## src/rtl/re_ack_ctrl.sv

```systemverilog
// re_ack_ctrl
//   Terminates NCH independent four-phase REreq/REack handshakes and serves
//   them one at a time, round-robin, through a single shared four-phase
//   sample engine (smp_req/smp_ack). A channel is acknowledged only after its
//   sample has completed.
//
// Ports
//   clk       in   1      rising-edge clock
//   rst       in   1      asynchronous active-low reset
//   re_req    in   NCH    per-channel request (asynchronous, synchronised here)
//   re_ack    out  NCH    per-channel acknowledge (registered, at most one high)
//   go_ml     in   1      inhibit: no new grant while high (sampled in IDLE only)
//   smp_req   out  1      request to the shared sample stage (registered)
//   smp_ack   in   1      sample-stage acknowledge (asynchronous, synchronised here)
//   grant_id  out  ID_W   channel being served, valid while busy
//   busy      out  1      engine not in IDLE
//   err       out  1      one-cycle sample-timeout pulse (REACK_TIMEOUT_EN only)
//
// Configuration
//   REACK_TIMEOUT_EN  when defined, a TMO_W-bit counter aborts a SAMPLE that
//                     lasts TMO_MAX cycles without smp_ack; err pulses once,
//                     no acknowledge is given and the engine goes through RTZ.

module re_ack_ctrl #(
    parameter int unsigned NCH     = 4,
    parameter int unsigned ID_W    = $clog2(NCH),
    parameter int unsigned TMO_W   = 8,
    parameter int unsigned TMO_MAX = 200
) (
    input  logic            clk,
    input  logic            rst,
    input  logic [NCH-1:0]  re_req,
    output logic [NCH-1:0]  re_ack,
    input  logic            go_ml,
    output logic            smp_req,
    input  logic            smp_ack,
    output logic [ID_W-1:0] grant_id,
    output logic            busy
`ifdef REACK_TIMEOUT_EN
    ,
    output logic            err
`endif
);

    localparam logic [1:0] S_IDLE   = 2'd0;
    localparam logic [1:0] S_SAMPLE = 2'd1;
    localparam logic [1:0] S_ACK    = 2'd2;
    localparam logic [1:0] S_RTZ    = 2'd3;

    localparam logic [ID_W-1:0] LAST_CH = ID_W'(NCH - 1);

    // ------------------------------------------------------------------
    // Two-flop synchronisers
    // ------------------------------------------------------------------
    logic [NCH-1:0] req_m_q, req_s_q;
    logic           sack_m_q, sack_s_q;

    always_ff @(posedge clk or negedge rst) begin
        if (!rst) begin
            req_m_q  <= '0;
            req_s_q  <= '0;
            sack_m_q <= 1'b0;
            sack_s_q <= 1'b0;
        end else begin
            req_m_q  <= re_req;
            req_s_q  <= req_m_q;
            sack_m_q <= smp_ack;
            sack_s_q <= sack_m_q;
        end
    end

    // ------------------------------------------------------------------
    // Engine state
    // ------------------------------------------------------------------
    logic [1:0]      state_q, state_d;
    logic [ID_W-1:0] ptr_q, ptr_d;
    logic [ID_W-1:0] gid_q, gid_d;
    logic            sreq_q, sreq_d;
    logic [NCH-1:0]  ack_q, ack_d;

`ifdef REACK_TIMEOUT_EN
    logic [TMO_W-1:0] tmo_q, tmo_d;
    logic             err_q, err_d;
    logic             tmo_hit;

    assign tmo_hit = (tmo_q == TMO_W'(TMO_MAX - 1));
`endif

    // ------------------------------------------------------------------
    // Round-robin search: first requesting channel at or after ptr, with
    // wrap. The candidate index is folded back below NCH explicitly so the
    // search also works for non-power-of-two channel counts.
    // ------------------------------------------------------------------
    logic            arb_hit;
    logic [ID_W-1:0] arb_idx;
    logic [ID_W-1:0] cand_id;
    int unsigned     cand;

    always_comb begin
        arb_hit = 1'b0;
        arb_idx = '0;
        cand    = 0;
        cand_id = '0;
        for (int unsigned k = 0; k < NCH; k++) begin
            cand = 32'(ptr_q) + k;
            if (cand >= NCH) begin
                cand = cand - NCH;
            end
            cand_id = ID_W'(cand);
            if (!arb_hit && req_s_q[cand_id]) begin
                arb_hit = 1'b1;
                arb_idx = cand_id;
            end
        end
    end

    // ------------------------------------------------------------------
    // Next-state logic
    // ------------------------------------------------------------------
    always_comb begin
        state_d = state_q;
        ptr_d   = ptr_q;
        gid_d   = gid_q;
        sreq_d  = sreq_q;
        ack_d   = ack_q;
`ifdef REACK_TIMEOUT_EN
        tmo_d   = tmo_q;
        err_d   = 1'b0;
`endif
        case (state_q)
            S_IDLE: begin
                if (!go_ml && arb_hit) begin
                    gid_d   = arb_idx;
                    ptr_d   = (arb_idx == LAST_CH) ? '0 : arb_idx + 1'b1;
                    sreq_d  = 1'b1;
                    state_d = S_SAMPLE;
`ifdef REACK_TIMEOUT_EN
                    tmo_d   = '0;
`endif
                end
            end
            S_SAMPLE: begin
                if (sack_s_q) begin
                    sreq_d  = 1'b0;
                    ack_d   = NCH'(1) << gid_q;
                    state_d = S_ACK;
                end
`ifdef REACK_TIMEOUT_EN
                // Abort: ptr already moved past this channel at grant time,
                // so its still-pending request simply competes again.
                else if (tmo_hit) begin
                    sreq_d  = 1'b0;
                    err_d   = 1'b1;
                    state_d = S_RTZ;
                end else begin
                    tmo_d   = tmo_q + 1'b1;
                end
`endif
            end
            S_ACK: begin
                if (!req_s_q[gid_q]) begin
                    ack_d   = '0;
                    state_d = S_RTZ;
                end
            end
            S_RTZ: begin
                if (!sack_s_q) begin
                    state_d = S_IDLE;
                end
            end
            default: begin
                state_d = S_IDLE;
                sreq_d  = 1'b0;
                ack_d   = '0;
            end
        endcase
    end

    always_ff @(posedge clk or negedge rst) begin
        if (!rst) begin
            state_q <= S_IDLE;
            ptr_q   <= '0;
            gid_q   <= '0;
            sreq_q  <= 1'b0;
            ack_q   <= '0;
        end else begin
            state_q <= state_d;
            ptr_q   <= ptr_d;
            gid_q   <= gid_d;
            sreq_q  <= sreq_d;
            ack_q   <= ack_d;
        end
    end

`ifdef REACK_TIMEOUT_EN
    always_ff @(posedge clk or negedge rst) begin
        if (!rst) begin
            tmo_q <= '0;
            err_q <= 1'b0;
        end else begin
            tmo_q <= tmo_d;
            err_q <= err_d;
        end
    end

    assign err = err_q;
`endif

    // ------------------------------------------------------------------
    // Outputs
    // ------------------------------------------------------------------
    assign re_ack   = ack_q;
    assign smp_req  = sreq_q;
    assign grant_id = gid_q;
    assign busy     = (state_q != S_IDLE);

endmodule
```

## config.mk

```make
export PLATFORM = ihp-sg13g2
export DESIGN_NAME = re_ack_ctrl
export DESIGN_NICKNAME = d
export VERILOG_FILES = /design/src/rtl/re_ack_ctrl.sv
export SDC_FILE = /design/constraint.sdc
export NUM_CORES = 1
export LEC_CHECK = 0
export BUFFER_PORTS_ARGS = -buffer_cell sg13g2_buf_2
export CAP_MARGIN = 0
export CORE_AREA = 30 30 93 96
export CTS_BUF_LIST = sg13g2_buf_8
export DETAILED_ROUTE_END_ITERATION = 10
export DIE_AREA = 0 0 123 126
export HOLD_SLACK_MARGIN = 0.02
export MAX_ROUTING_LAYER = Metal4
export PLACE_DENSITY = 0.74
export SLEW_MARGIN = 20
export SYNTH_ARGS = -nofsm -noshare
export SYNTH_HDL_FRONTEND = slang
export SYNTH_SLANG_ARGS = --single-unit
```

## constraint.sdc

```tcl
create_clock -name clk -period 0.8 [get_ports clk]
set_input_delay 0.08 -clock clk [delete_from_list [all_inputs] [get_ports clk]]
set_output_delay 0.08 -clock clk [all_outputs]
set_load 0.05 [all_outputs]
```

==> results of run 1 <==
[logic make-up (layout without fill, tap and decap cells)]
logic type             Yosys count  in the layout  synth area share (%)
XOR/XNOR                         1              1                0.9547
flip-flops                      21             21                 67.66
multiplexers                     4              4                 6.205
AO/OA/AOI/OAI                   14             14                 9.308
buffers and inverters            3             57                 1.193
AND/OR/NAND/NOR                 25             25                 14.68
[cell type report]
cell class	instances	area, um^2	share of cell area, %
Sequential cell	21	1043	49.36
Multi-Input combinational cell	44	495.3	23.43
Timing Repair Buffer	47	430.0	20.34
Clock buffer	5	117.9	5.579
Clock inverter	3	16.33	0.7725
Inverter	2	10.89	0.5150
[cell usage after synthesis]
cell type	count	area [um^2]
dfrbpq_1	21	1029
nand2_1	8	58.06
o21ai_1	8	72.58
nor2_1	5	36.29
a21oi_1	3	27.22
nor2b_1	3	27.22
a221oi_1	2	29.03
inv_1	2	10.89
mux2_1	2	36.29
nand3b_1	2	25.40
or2_1	2	18.14
a21o_1	1	12.70
buf_1	1	7.258
mux2_2	1	19.96
mux4_1	1	38.10
nand2b_1	1	9.072
nand3_1	1	9.072
nor3_2	1	16.33
nor4_1	1	10.89
or3_1	1	12.70
xnor2_1	1	14.52
[metrics by stage]
stage	power, mW	setup WS (ns)	util (%)
after CTS	3.833	-0.09337	52.08
after detailed placement	3.011	-0.1658	46.15
after floorplan	2.614	-0.1407	-
after global placement	2.976	-0.05871	46.15
final	3.840	-0.1541	52.71
after global routing	4.004	-0.1996	52.71
[state kept, by name (all words and copies together) (netlist names)]
signal    count
req_s_q       4
smp_req       1
req_m_q       4
re_ack        4
ptr_q         2
grant_id      2
sack_m_q      1
state_q       2
sack_s_q      1
[where the power goes]
| part | internal [mW] | total [mW] | switching, mW |
|---|---|---|---|
| sequential | 1.79 | 1.88 | 0.0934 |
| combinational | 0.516 | 1.21 | 0.699 |
| clock | 0.471 | 0.742 | 0.270 |
| total | 2.78 | 3.84 | 1.06 |
[final timing paths]
check                           start  slack, ns          to  cells past startpoint
max reg2reg                  ptr_q[1]      -0.15    ptr_q[1]                      5
max in group asynchronous         rst       0.42   re_ack[3]                      2
min                               rst       0.17  req_s_q[1]                      1
min reg2reg                req_m_q[2]       0.19  req_s_q[2]                      0
max                          ptr_q[1]      -0.15    ptr_q[1]                      5
min in group clk           req_m_q[2]       0.19  req_s_q[2]                      0
[worst register-to-register path: cells and delay by family (launching register included)]
kind            cells  stage delay, ns
buf+inv             1            0.14
mux                 1            0.17
xor+xnor            1            0.09
compound gates      2            0.24
flops               1            0.19
[per-layer routing]
layer	GRT usage [%]	routed length [um]	vias up
Metal1	-	-	361
Metal5	-	0	-
Metal4	0	96	0
Metal3	4.120	1223	12
Metal2	7.200	1607	296
[repair_timing]
action	CTS	global route
setup endpoints to repair	10	10
setup buffers	3	0
hold endpoints to repair	4	1
pin swaps	9	5
gates resized for setup	9	4
hold buffers	4	1
==> key figures, run 1 <==
Outcome
  • Outcome: complete, but fails checks
  • Failing checks: negative setup slack

Timing
  • Max Freq: 1.048 GHz
  • Unrepaired setup endpoints after global routing: true
  • Setup TNS: -0.5914 ns
  • Crit path time final: 0.9541 ns
  • Fin crit share: 119.3%
  • Hold WS: 0.1673 ns
  • Final Max Tran Viols: 0
  • Worst-margin pin slew: 0.2297 ns
  • Max-fanout violation count: 0
  • Worst Clk Skew: 0.0008039 ns
  • Final setup margin: -0.1541 ns
  • Final Hold Violating Endpoints: 0
  • Setup Viol. Count Final: 8
  • Worst slew margin: 90.84%

Floorplanning
  • Num ports: 16
  • Row count: 17
  • Tap Cells: 0
  • Die ar.: 15,500 um^2
  • Initial Util: 37.92%
  • Core ar.: 4010 um^2
  • DIE HEIGHT: around 130 um
  • Chip Width: 123 um

Yosys
  • Gate Count Post-Synth: between 60 and 70
  • Yosys cell types: 21
  • Sequential-to-total area share from yosys stat: 67.66%
  • Avg Synthesized Cell Area: 22.36 um^2
  • Synth Register Bits: 21
  • Yosys warns: 1
  • Net count after synthesis: 76
  • Area of the mapped netlist: 1520 um^2

Placed design
  • Placed instance count: 107
  • PortBufs: 15
  • Final GP Congestion: 0.6165
  • Placed inst area: around 1900 um^2
  • Post-DP HPWL: between 2000 and 2500 um

Clocking
  • Clk pin slew, worst setup/hold paths: 0.03 ns
  • TritonCTS clock tree: built
  • H-tree levels: 2
  • Clock sinks: 21
  • Clock Tree Root: buf_8
  • Clock Path Buffers: 2
  • Total clock buffers created by CTS: 5
  • Worst-Skew Late Latency: 0.14 ns

Routing
  • First drt pass iteration count: 4
  • Via Count: around 670
  • Vias per Instance: 5.484
  • Remaining DRCs: 0
  • WL final: 2926 um
  • DRT iter0 DRCs: 44
  • Antenna-violating nets left: 0
  • Avg WL per Cell: 23.98 um

Hold path
  • Hold Path Class: primary input to asynchronous set/reset pin

Cells and area
  • Non-Filler Instances: ~120
  • Final Cell Area: 2114 um^2
  • Commonest non-fill, non-tap cell in the layout: buf_2
  • Most frequent cells in the layout: buf_2 (24), buf_1 (18), dfrbpq_1 (13)
  • Fillers: approximately 220
  • Share of cells above drive strength 1: between 30% and 40%
  • # diodes: 0
  • P&R area growth vs syn: 39.02%
  • Final-stage net count: 129

Worst setup path
  • CP startpoint kind: flip-flop
  • Top delay family on crit path: compound AO/OA/AOI/OAI gates
  • Slowest cell on crit path: dfrbpq_2
  • Crit path max fanout: 3
  • CP cell instances: mux2_1 -> a221oi_1 -> buf_2 -> xnor2_1 -> a21oi_1
  • Crit-path max cell delay: 0.19 ns
  • Bufs and invs on worst path: 1
  • Critical path endpoint category: flip-flop
  • WS Path Type: flip-flop to flip-flop
  • Worst Path Required: 0.82 ns
  • Arr. time, crit path: 0.97 ns

Global routing
  • First-pass GRT wire length: 4406 um
  • GRT Total Usage: 3.807%
  • Initial antenna violation count: 0
  • Largest net degree at the start of global routing: 9
  • Vias in the first global route: slightly below 700
  • Remaining Overflow, GRT: 0

Pwr
  • PwrDens: approximately 1800 nW/um^2
  • Maximum vdd drop: ~12 mV
  • LEAKAGE: around 130 nW

Run
  • Max-cap violations: 0
No activity file was read; power rests on OpenSTA's default activity.
==> inputs of run 2 (changes only) <==
--- a/config.mk
+++ b/config.mk
@@ -6,11 +6,10 @@
 export NUM_CORES = 1
 export LEC_CHECK = 0
 export BUFFER_PORTS_ARGS = -buffer_cell sg13g2_buf_2
-export CAP_MARGIN = 0
-export CORE_AREA = 30 30 93 96
+export CORE_AREA = 20 20 83 86
 export CTS_BUF_LIST = sg13g2_buf_8
 export DETAILED_ROUTE_END_ITERATION = 10
-export DIE_AREA = 0 0 123 126
+export DIE_AREA = 0 0 103 106
 export HOLD_SLACK_MARGIN = 0.02
 export MAX_ROUTING_LAYER = Metal4
 export PLACE_DENSITY = 0.74
==> run 2 against run 1 <==
Compared with the run above:
- the run still ends with negative setup slack unresolved
- clock-buffer cell count did not move
- sequential share of layout area rose by 0.77 points
- combinational power rose by 3%
- hold slack got worse by 0.14 ns
- core utilization rose by 2.4 points
- cell area fell by 1.5%
- maximum frequency rose by 7.0%
- cell count fell by 5.7%
- global-route usage rose by 1.5 points
- critical endpoint is now grant_id[0]
- largest cell class unchanged
- largest power group unchanged
- highest routed layer unchanged
==> key figures, run 2 (synthesis gave the netlist of run 1 again) <==
Outcome
  • Outcome: complete, but fails checks (unchanged)
  • Failing checks: negative setup slack (unchanged)

Routing
  • Remaining DRCs: 0 (unchanged)
  • Via Count: 626 (was 669)
  • First drt pass iteration count: 4 (unchanged)
  • WL final: 2631 um (was 2926 um)
  • Antenna-violating nets left: 0 (unchanged)
  • Avg WL per Cell: 22.88 um (was 23.98 um)
  • Vias per Instance: 5.443 (was 5.484)
  • DRT iter0 DRCs: 45 (was 44)

Cells and area
  • Final-stage net count: 122 (was 129)
  • Final core occ: 55.14% (was 52.71%)
  • Fillers: 197 (was 223)
  • Most frequent cells in the layout: buf_2 (26), dfrbpq_1 (13), buf_1 (11) (was buf_2 (24), buf_1 (18), dfrbpq_1 (13))
  • Share of cells above drive strength 1: 46.96% (was 36.89%)
  • Commonest non-fill, non-tap cell in the layout: buf_2 (unchanged)
  • P&R area growth vs syn: 36.87% (was 39.02%)
  • # diodes: 0 (unchanged)

Timing
  • Max-fanout violation count: 0 (unchanged)
  • Crit path time final: 0.8921 ns (was 0.9541 ns)
  • Final Hold Violating Endpoints: 0 (unchanged)
  • Max Freq: 1.121 GHz (was 1.048 GHz)
  • Fin crit share: 111.5% (was 119.3%)
  • Unrepaired setup endpoints after global routing: true (unchanged)
  • Worst Clk Skew: 0.002734 ns (was 0.0008039 ns)
  • Final Max Tran Viols: 0 (unchanged)
  • Worst slew margin: 93.10% (was 90.84%)
  • Setup Viol. Count Final: 6 (was 8)
  • Worst-margin pin slew: 0.1730 ns (was 0.2297 ns)
  • Hold WS: 0.02871 ns (was 0.1673 ns)
  • Final setup margin: -0.09213 ns (was -0.1541 ns)

Clocking
  • Worst-Skew Late Latency: 0.14 ns (about the same)
  • Clk pin slew, worst setup/hold paths: 0.03 ns (about the same)
  • H-tree levels: 2 (unchanged)
  • Clock Tree Root: buf_8 (unchanged)
  • Clock Path Buffers: 2 (unchanged)
  • Clock sinks: 21 (unchanged)
  • TritonCTS clock tree: built (unchanged)
  • Total clock buffers created by CTS: 5 (unchanged)

Placed design
  • PortBufs: 15 (unchanged)
  • Post-DP HPWL: 1974 um (was 2088 um)
  • Final GP Congestion: 0.6017 (was 0.6165)

Worst setup path
  • WS Path Type: flip-flop to flip-flop (unchanged)
  • Bufs and invs on worst path: 3 (was 1)
  • Top delay family on crit path: buffers and inverters (was compound AO/OA/AOI/OAI gates)
  • Critical path endpoint category: flip-flop (unchanged)
  • R2r setup slk: -0.09 ns (was -0.15 ns)
  • Slowest cell on crit path: dfrbpq_2 (unchanged)
  • CP startpoint kind: flip-flop (unchanged)
  • Crit-path max cell delay: 0.21 ns (was 0.19 ns)
  • Worst Path Required: 0.82 ns (about the same)
  • CP cell instances: buf_2 -> nand2_2 -> a21oi_2 -> a221oi_1 -> buf_2 -> buf_1 -> mux2_2 (was mux2_1 -> a221oi_1 -> buf_2 -> xnor2_1 -> a21oi_1)
  • Most frequent CP cell: buf_2
  • Crit path max fanout: 5 (was 3)
  • Arr. time, crit path: 0.91 ns (was 0.97 ns)

Pwr
  • Clk pwr share: 18.9% (was 19.3%)
  • LEAKAGE: 121.7 nW (was 132.9 nW)
  • Part of the power in registers: 48.9% (was 49.1%)
  • PwrDens: 1860 nW/um^2 (was 1817 nW/um^2)
  • Switch Pwr: 1.061 mW (was 1.062 mW)
  • Combinational fraction of design power: 32.2% (was 31.6%)
  • Switching Fraction: 27.40% (was 27.66%)
  • Pint: 2.811 mW (was 2.778 mW)
  • Maximum vdd drop: 10.13 mV (was 12.10 mV)
  • Power, Total: 3.872 mW (was 3.840 mW)

Floorplanning
  • Num ports: 16 (unchanged)
  • Row count: 16 (was 17)
  • Initial Util: 40.29% (was 37.92%)
  • Core ar.: 3774 um^2 (was 4010 um^2)
  • Die ar.: 10,920 um^2 (was 15,500 um^2)
  • DIE HEIGHT: 106 um (was 126 um)
  • Chip Width: 103 um (was 123 um)
  • Tap Cells: 0 (unchanged)

Run
  • Max-cap violations: 0 (unchanged)

Global routing
  • First-pass GRT wire length: 4248 um (was 4406 um)
  • Initial antenna violation count: 0 (unchanged)
  • Remaining Overflow, GRT: 0 (unchanged)
  • Largest net degree at the start of global routing: 9 (unchanged)
  • Vias in the first global route: 686 (was 679)
  • GRT Total Usage: 5.292% (was 3.807%)

Hold path
  • Hold Path Class: primary input to flip-flop (was primary input to asynchronous set/reset pin)
run 2: worst reg2reg max path: stages, from the launching register on:
cell	delay (ns)
dfrbpq_2	0.21
buf_2	0.09
nand2_2	0.06
a21oi_2	0.07
a221oi_1	0.04
buf_2	0.11
buf_1	0.07
mux2_2	0.13
run 2: per-layer routing:
| metal | vias to the layer above | global-route usage [%] | wire [um] |
|---|---|---|---|
| Metal5 | - | - | 0 |
| Metal4 | 0 | 0.4138 | 77 |
| Metal3 | 8 | 5.793 | 1113 |
| Metal2 | 268 | 9.471 | 1441 |
| Metal1 | 350 | - | - |
run 2: what timing repair did:
item,4_1_cts,5_1_grt
gates cloned,0,0
setup buffers,5,0
setup endpoints to repair,10,10
hold buffers,0,1
pin swaps,6,7
resized for setup,9,13
hold endpoints to repair,0,1
run 2: area by class of cell:
type,instances,area [um^2],share of cell area [%]
clock buffers,5,117.9,5.667
clock inverters,3,16.33,0.7847
inverters,2,10.89,0.5231
multi-input cells,44,522.5,25.11
flip-flops and latches,21,1043,50.13
repair buffers,40,370.1,17.79
run 2: stage by stage:
stage                     area (um^2)  setup TNS [ns]  instances  worst slack, ns
after CTS                        2023         -0.3964        114         -0.08269
after floorplan                  1533         -0.5587         68          -0.1407
final                            2081         -0.3482        115         -0.09213
after global placement           1829         -0.2904        103         -0.09076
after detailed placement         1829         -0.4531        103          -0.1195
after global routing             2081         -0.6925        115          -0.1255
run 2: path summary, 6_finish.rpt:
kind | to | cells after the start | startpoint
hold reg to reg | req_s_q[3] | 0 | req_m_q[3]
max in group asynchronous | smp_req | 2 | rst
min in group asynchronous | ptr_q[0] | 1 | rst
setup reg to reg | grant_id[0] | 7 | req_s_q[0]
setup / recovery | grant_id[0] | 7 | req_s_q[0]
hold / removal | sack_m_q | 1 | smp_ack
run 2: power groups by stage:
stage                     Combinational (mW)  Clock, mW  Sequential [mW]
final                                   1.25      0.731             1.89
after global routing                    1.34      0.793             1.91
after CTS                               1.19      0.751             1.88
after detailed placement                1.13          0             1.88
after global placement                  1.09          0             1.87
after floorplan                        0.468          0             2.15
==> inputs of run 3 (changes only) <==
--- a/config.mk
+++ b/config.mk
@@ -12,7 +12,7 @@
 export DIE_AREA = 0 0 103 106
 export HOLD_SLACK_MARGIN = 0.02
 export MAX_ROUTING_LAYER = Metal4
-export PLACE_DENSITY = 0.74
+export PLACE_DENSITY = 0.72
 export SLEW_MARGIN = 20
 export SYNTH_ARGS = -nofsm -noshare
 export SYNTH_HDL_FRONTEND = slang
==> constraint.sdc (replaced) <==
create_clock -name clk -period 1 [get_ports clk]
set_input_delay 0.1 -clock clk [delete_from_list [all_inputs] [get_ports clk]]
set_output_delay 0.1 -clock clk [all_outputs]
set_load 0.05 [all_outputs]
==> run 3 against run 2 <==
Compared with the run above:
- the run now ends clean
- clock-buffer cell count did not move
- maximum frequency fell by 5.5%
- non-clock buffer count fell by 18
- largest cell class unchanged
- via count fell by 9.1%
- sequential power fell by 20%
- cell area fell by 11%
- critical path type unchanged
- critical endpoint is now ptr_q[1]
- combinational power fell by 37%
- cell count fell by 16%
- total power fell by 25%
- first-iteration DRC count rose by 87%
- clock skew fell by 0.0023 ns
==> key figures, run 3 (synthesis gave the netlist of run 1 again) <==
Timing
  • Final Hold Violating Endpoints: 0 (unchanged)
  • Fin crit share: 94.39% (was 111.5%)
  • Hold WS: 0.04754 ns (was 0.02871 ns)
  • Worst-margin pin slew: 0.2620 ns (was 0.1730 ns)
  • Max-fanout violation count: 0 (unchanged)
  • Final Max Tran Viols: 0 (unchanged)
  • Crit path time final: 0.9439 ns (was 0.8921 ns)
  • Worst Clk Skew: 0.0004690 ns (was 0.002734 ns)
  • Worst slew margin: 89.55% (was 93.10%)
  • Setup Viol. Count Final: 0 (was 6)
  • Max Freq: 1.059 GHz (was 1.121 GHz)
  • Unrepaired setup endpoints after global routing: true (unchanged)

Routing
  • DRT iter0 DRCs: 84 (was 45)
  • Avg WL per Cell: 24.06 um (was 22.88 um)
  • WL Metal3: 961 um (was 1113 um)
  • Via Count: 569 (was 626)
  • Remaining DRCs: 0 (unchanged)
  • First drt pass iteration count: 4 (unchanged)
  • WL final: 2334 um (was 2631 um)
  • Antenna-violating nets left: 0 (unchanged)
  • Routed length on Metal4: 51 um (was 77 um)
  • Vias per Instance: 5.866 (was 5.443)
  • Routed Metal2 length: 1321 um (was 1441 um)

Cells and area
  • P&R area growth vs syn: 21.36% (was 36.87%)
  • Final core occ: 48.89% (was 55.14%)
  • # diodes: 0 (unchanged)
  • Final-stage net count: 104 (was 122)
  • Commonest non-fill, non-tap cell in the layout: dfrbpq_1 (was buf_2)
  • Most frequent cells in the layout: dfrbpq_1 (19), buf_2 (15), nand2_1 (8), o21ai_1 (8), buf_1 (7) (was buf_2 (26), dfrbpq_1 (13), buf_1 (11))
  • Share of cells above drive strength 1: 26.80% (was 46.96%)
  • Final Cell Area: 1845 um^2 (was 2081 um^2)

Global routing
  • GRT Total Usage: 4.656% (was 5.292%)
  • First-pass GRT wire length: 3715 um (was 4248 um)
  • Vias in the first global route: 586 (was 686)
  • Initial antenna violation count: 0 (unchanged)
  • Remaining Overflow, GRT: 0 (unchanged)
  • Largest net degree at the start of global routing: 9 (unchanged)

Worst setup path
  • Slowest cell on crit path: a221oi_1 (was dfrbpq_2)
  • Crit-path max cell delay: 0.22 ns (was 0.21 ns)
  • Critical path endpoint category: flip-flop (unchanged)
  • CP startpoint kind: flip-flop (unchanged)
  • Arr. time, crit path: 0.95 ns (was 0.91 ns)
  • CP cell instances: mux2_1 -> a221oi_1 -> xnor2_1 -> a21oi_1 (was buf_2 -> nand2_2 -> a21oi_2 -> a221oi_1 -> buf_2 -> buf_1 -> mux2_2)
  • Worst Path Required: 1.00 ns (was 0.82 ns)
  • WS Path Type: flip-flop to flip-flop (unchanged)
  • Crit path max fanout: 4 (was 5)

Clocking
  • Total clock buffers created by CTS: 5 (unchanged)
  • H-tree levels: 2 (unchanged)
  • Clock Path Buffers: 2 (unchanged)
  • TritonCTS clock tree: built (unchanged)
  • Clk pin slew, worst setup/hold paths: 0.03 ns (about the same)
  • Worst-Skew Late Latency: 0.14 ns (about the same)
  • Clock Tree Root: buf_8 (unchanged)
  • Clock sinks: 21 (unchanged)

Run
  • Max-cap violations: 0 (unchanged)

Outcome
  • Outcome: completed (was complete, but fails checks)

Floorplanning
  • Chip Width: 103 um (unchanged)
  • Die ar.: 10,920 um^2 (unchanged)
  • Num ports: 16 (unchanged)
  • Initial Util: 40.29% (unchanged)
  • DIE HEIGHT: 106 um (unchanged)
  • Core ar.: 3774 um^2 (unchanged)
  • Row count: 16 (unchanged)
  • Tap Cells: 0 (unchanged)

Pwr
  • PwrDens: 1567 nW/um^2 (was 1860 nW/um^2)
  • Maximum vdd drop: 8.541 mV (was 10.13 mV)
  • LEAKAGE: 132.6 nW (was 121.7 nW)

Placed design
  • Post-DP HPWL: 1729 um (was 1974 um)
  • Final GP Congestion: 0.5985 (was 0.6017)
  • Placed inst area: 1687 um^2 (was 1829 um^2)
  • PortBufs: 15 (unchanged)

Hold path
  • Hold Path Class: primary input to flip-flop (unchanged)
## run 3: cell count changes in the layout (fill, tap and decap cells not counted), sizes merged
| cell | previous run | this run |
|---|---|---|
| buf | 44 | 27 |
| dlygate4sd3 | 1 | 0 |
## run 3: timing repair
item	in CTS	in global routing
setup buffers	0	2
endpoints found under the setup margin	0	1
resized for setup	0	3
hold buffers	0	0
## run 3: worst max-delay path: cells and delay by family (launching register included)
kind	cells	cell delay (ns)
AOI/OAI and AO/OA	2	0.30
DFF	1	0.20
muxes	1	0.17
xor gates and xnor gates	1	0.14
## run 3: final cells by class
class	instances	area, um^2
Clock inverter	3	16.33
Inverter	2	10.89
Fill cell	219	1929
Clock buffer	5	117.9
Timing Repair Buffer	22	186.9
Sequential cell	21	1032
Multi-Input combinational cell	44	480.8
## run 3: path summary, 6_finish.rpt
| kind | endpoint | from | cells past startpoint | slack, ns |
|---|---|---|---|---|
| worst max register to register | ptr_q[1] | ptr_q[1] | 4 | 0.06 |
| min in group asynchronous | ptr_q[0] | rst | 1 | 0.18 |
| worst max-delay path | ptr_q[1] | ptr_q[1] | 4 | 0.06 |
| max in group asynchronous | ptr_q[1] | rst | 2 | 0.51 |
| worst min-delay path | sack_m_q | smp_ack | 1 | 0.05 |
| worst min register to register | req_s_q[2] | req_m_q[2] | 0 | 0.19 |
## run 3: power by group
part / total (mW) / internal [mW] / switching [mW]
clock network: 0.583 / 0.377 / 0.206
registers: 1.52 / 1.42 / 0.0975
logic: 0.793 / 0.311 / 0.482
total: 2.89 / 2.11 / 0.785
## run 3: routing by layer
layer / GRT usage [%] / vias up / part of all wire (%)
Metal5: - / - / 0
Metal4: 0 / 0 / 2.2
Metal3: 4.608 / 14 / 41
Metal2: 9.379 / 241 / 57
Metal1: - / 314 / -
## run 3: per-stage QoR
stage | setup slack, ns | setup TNS [ns] | std cells | total power [mW]
6_report | 0.05609 | 0 | 97 | 2.892
3_3_place_gp | 0.08543 | 0 | 87 | 2.270
4_1_cts | 0.006609 | 0 | 95 | 2.899
5_1_grt | -0.01714 | -0.01714 | 97 | 3.023
3_5_place_dp | 0.03254 | 0 | 87 | 2.301
2_1_floorplan | 0.003716 | 0 | 68 | 2.067
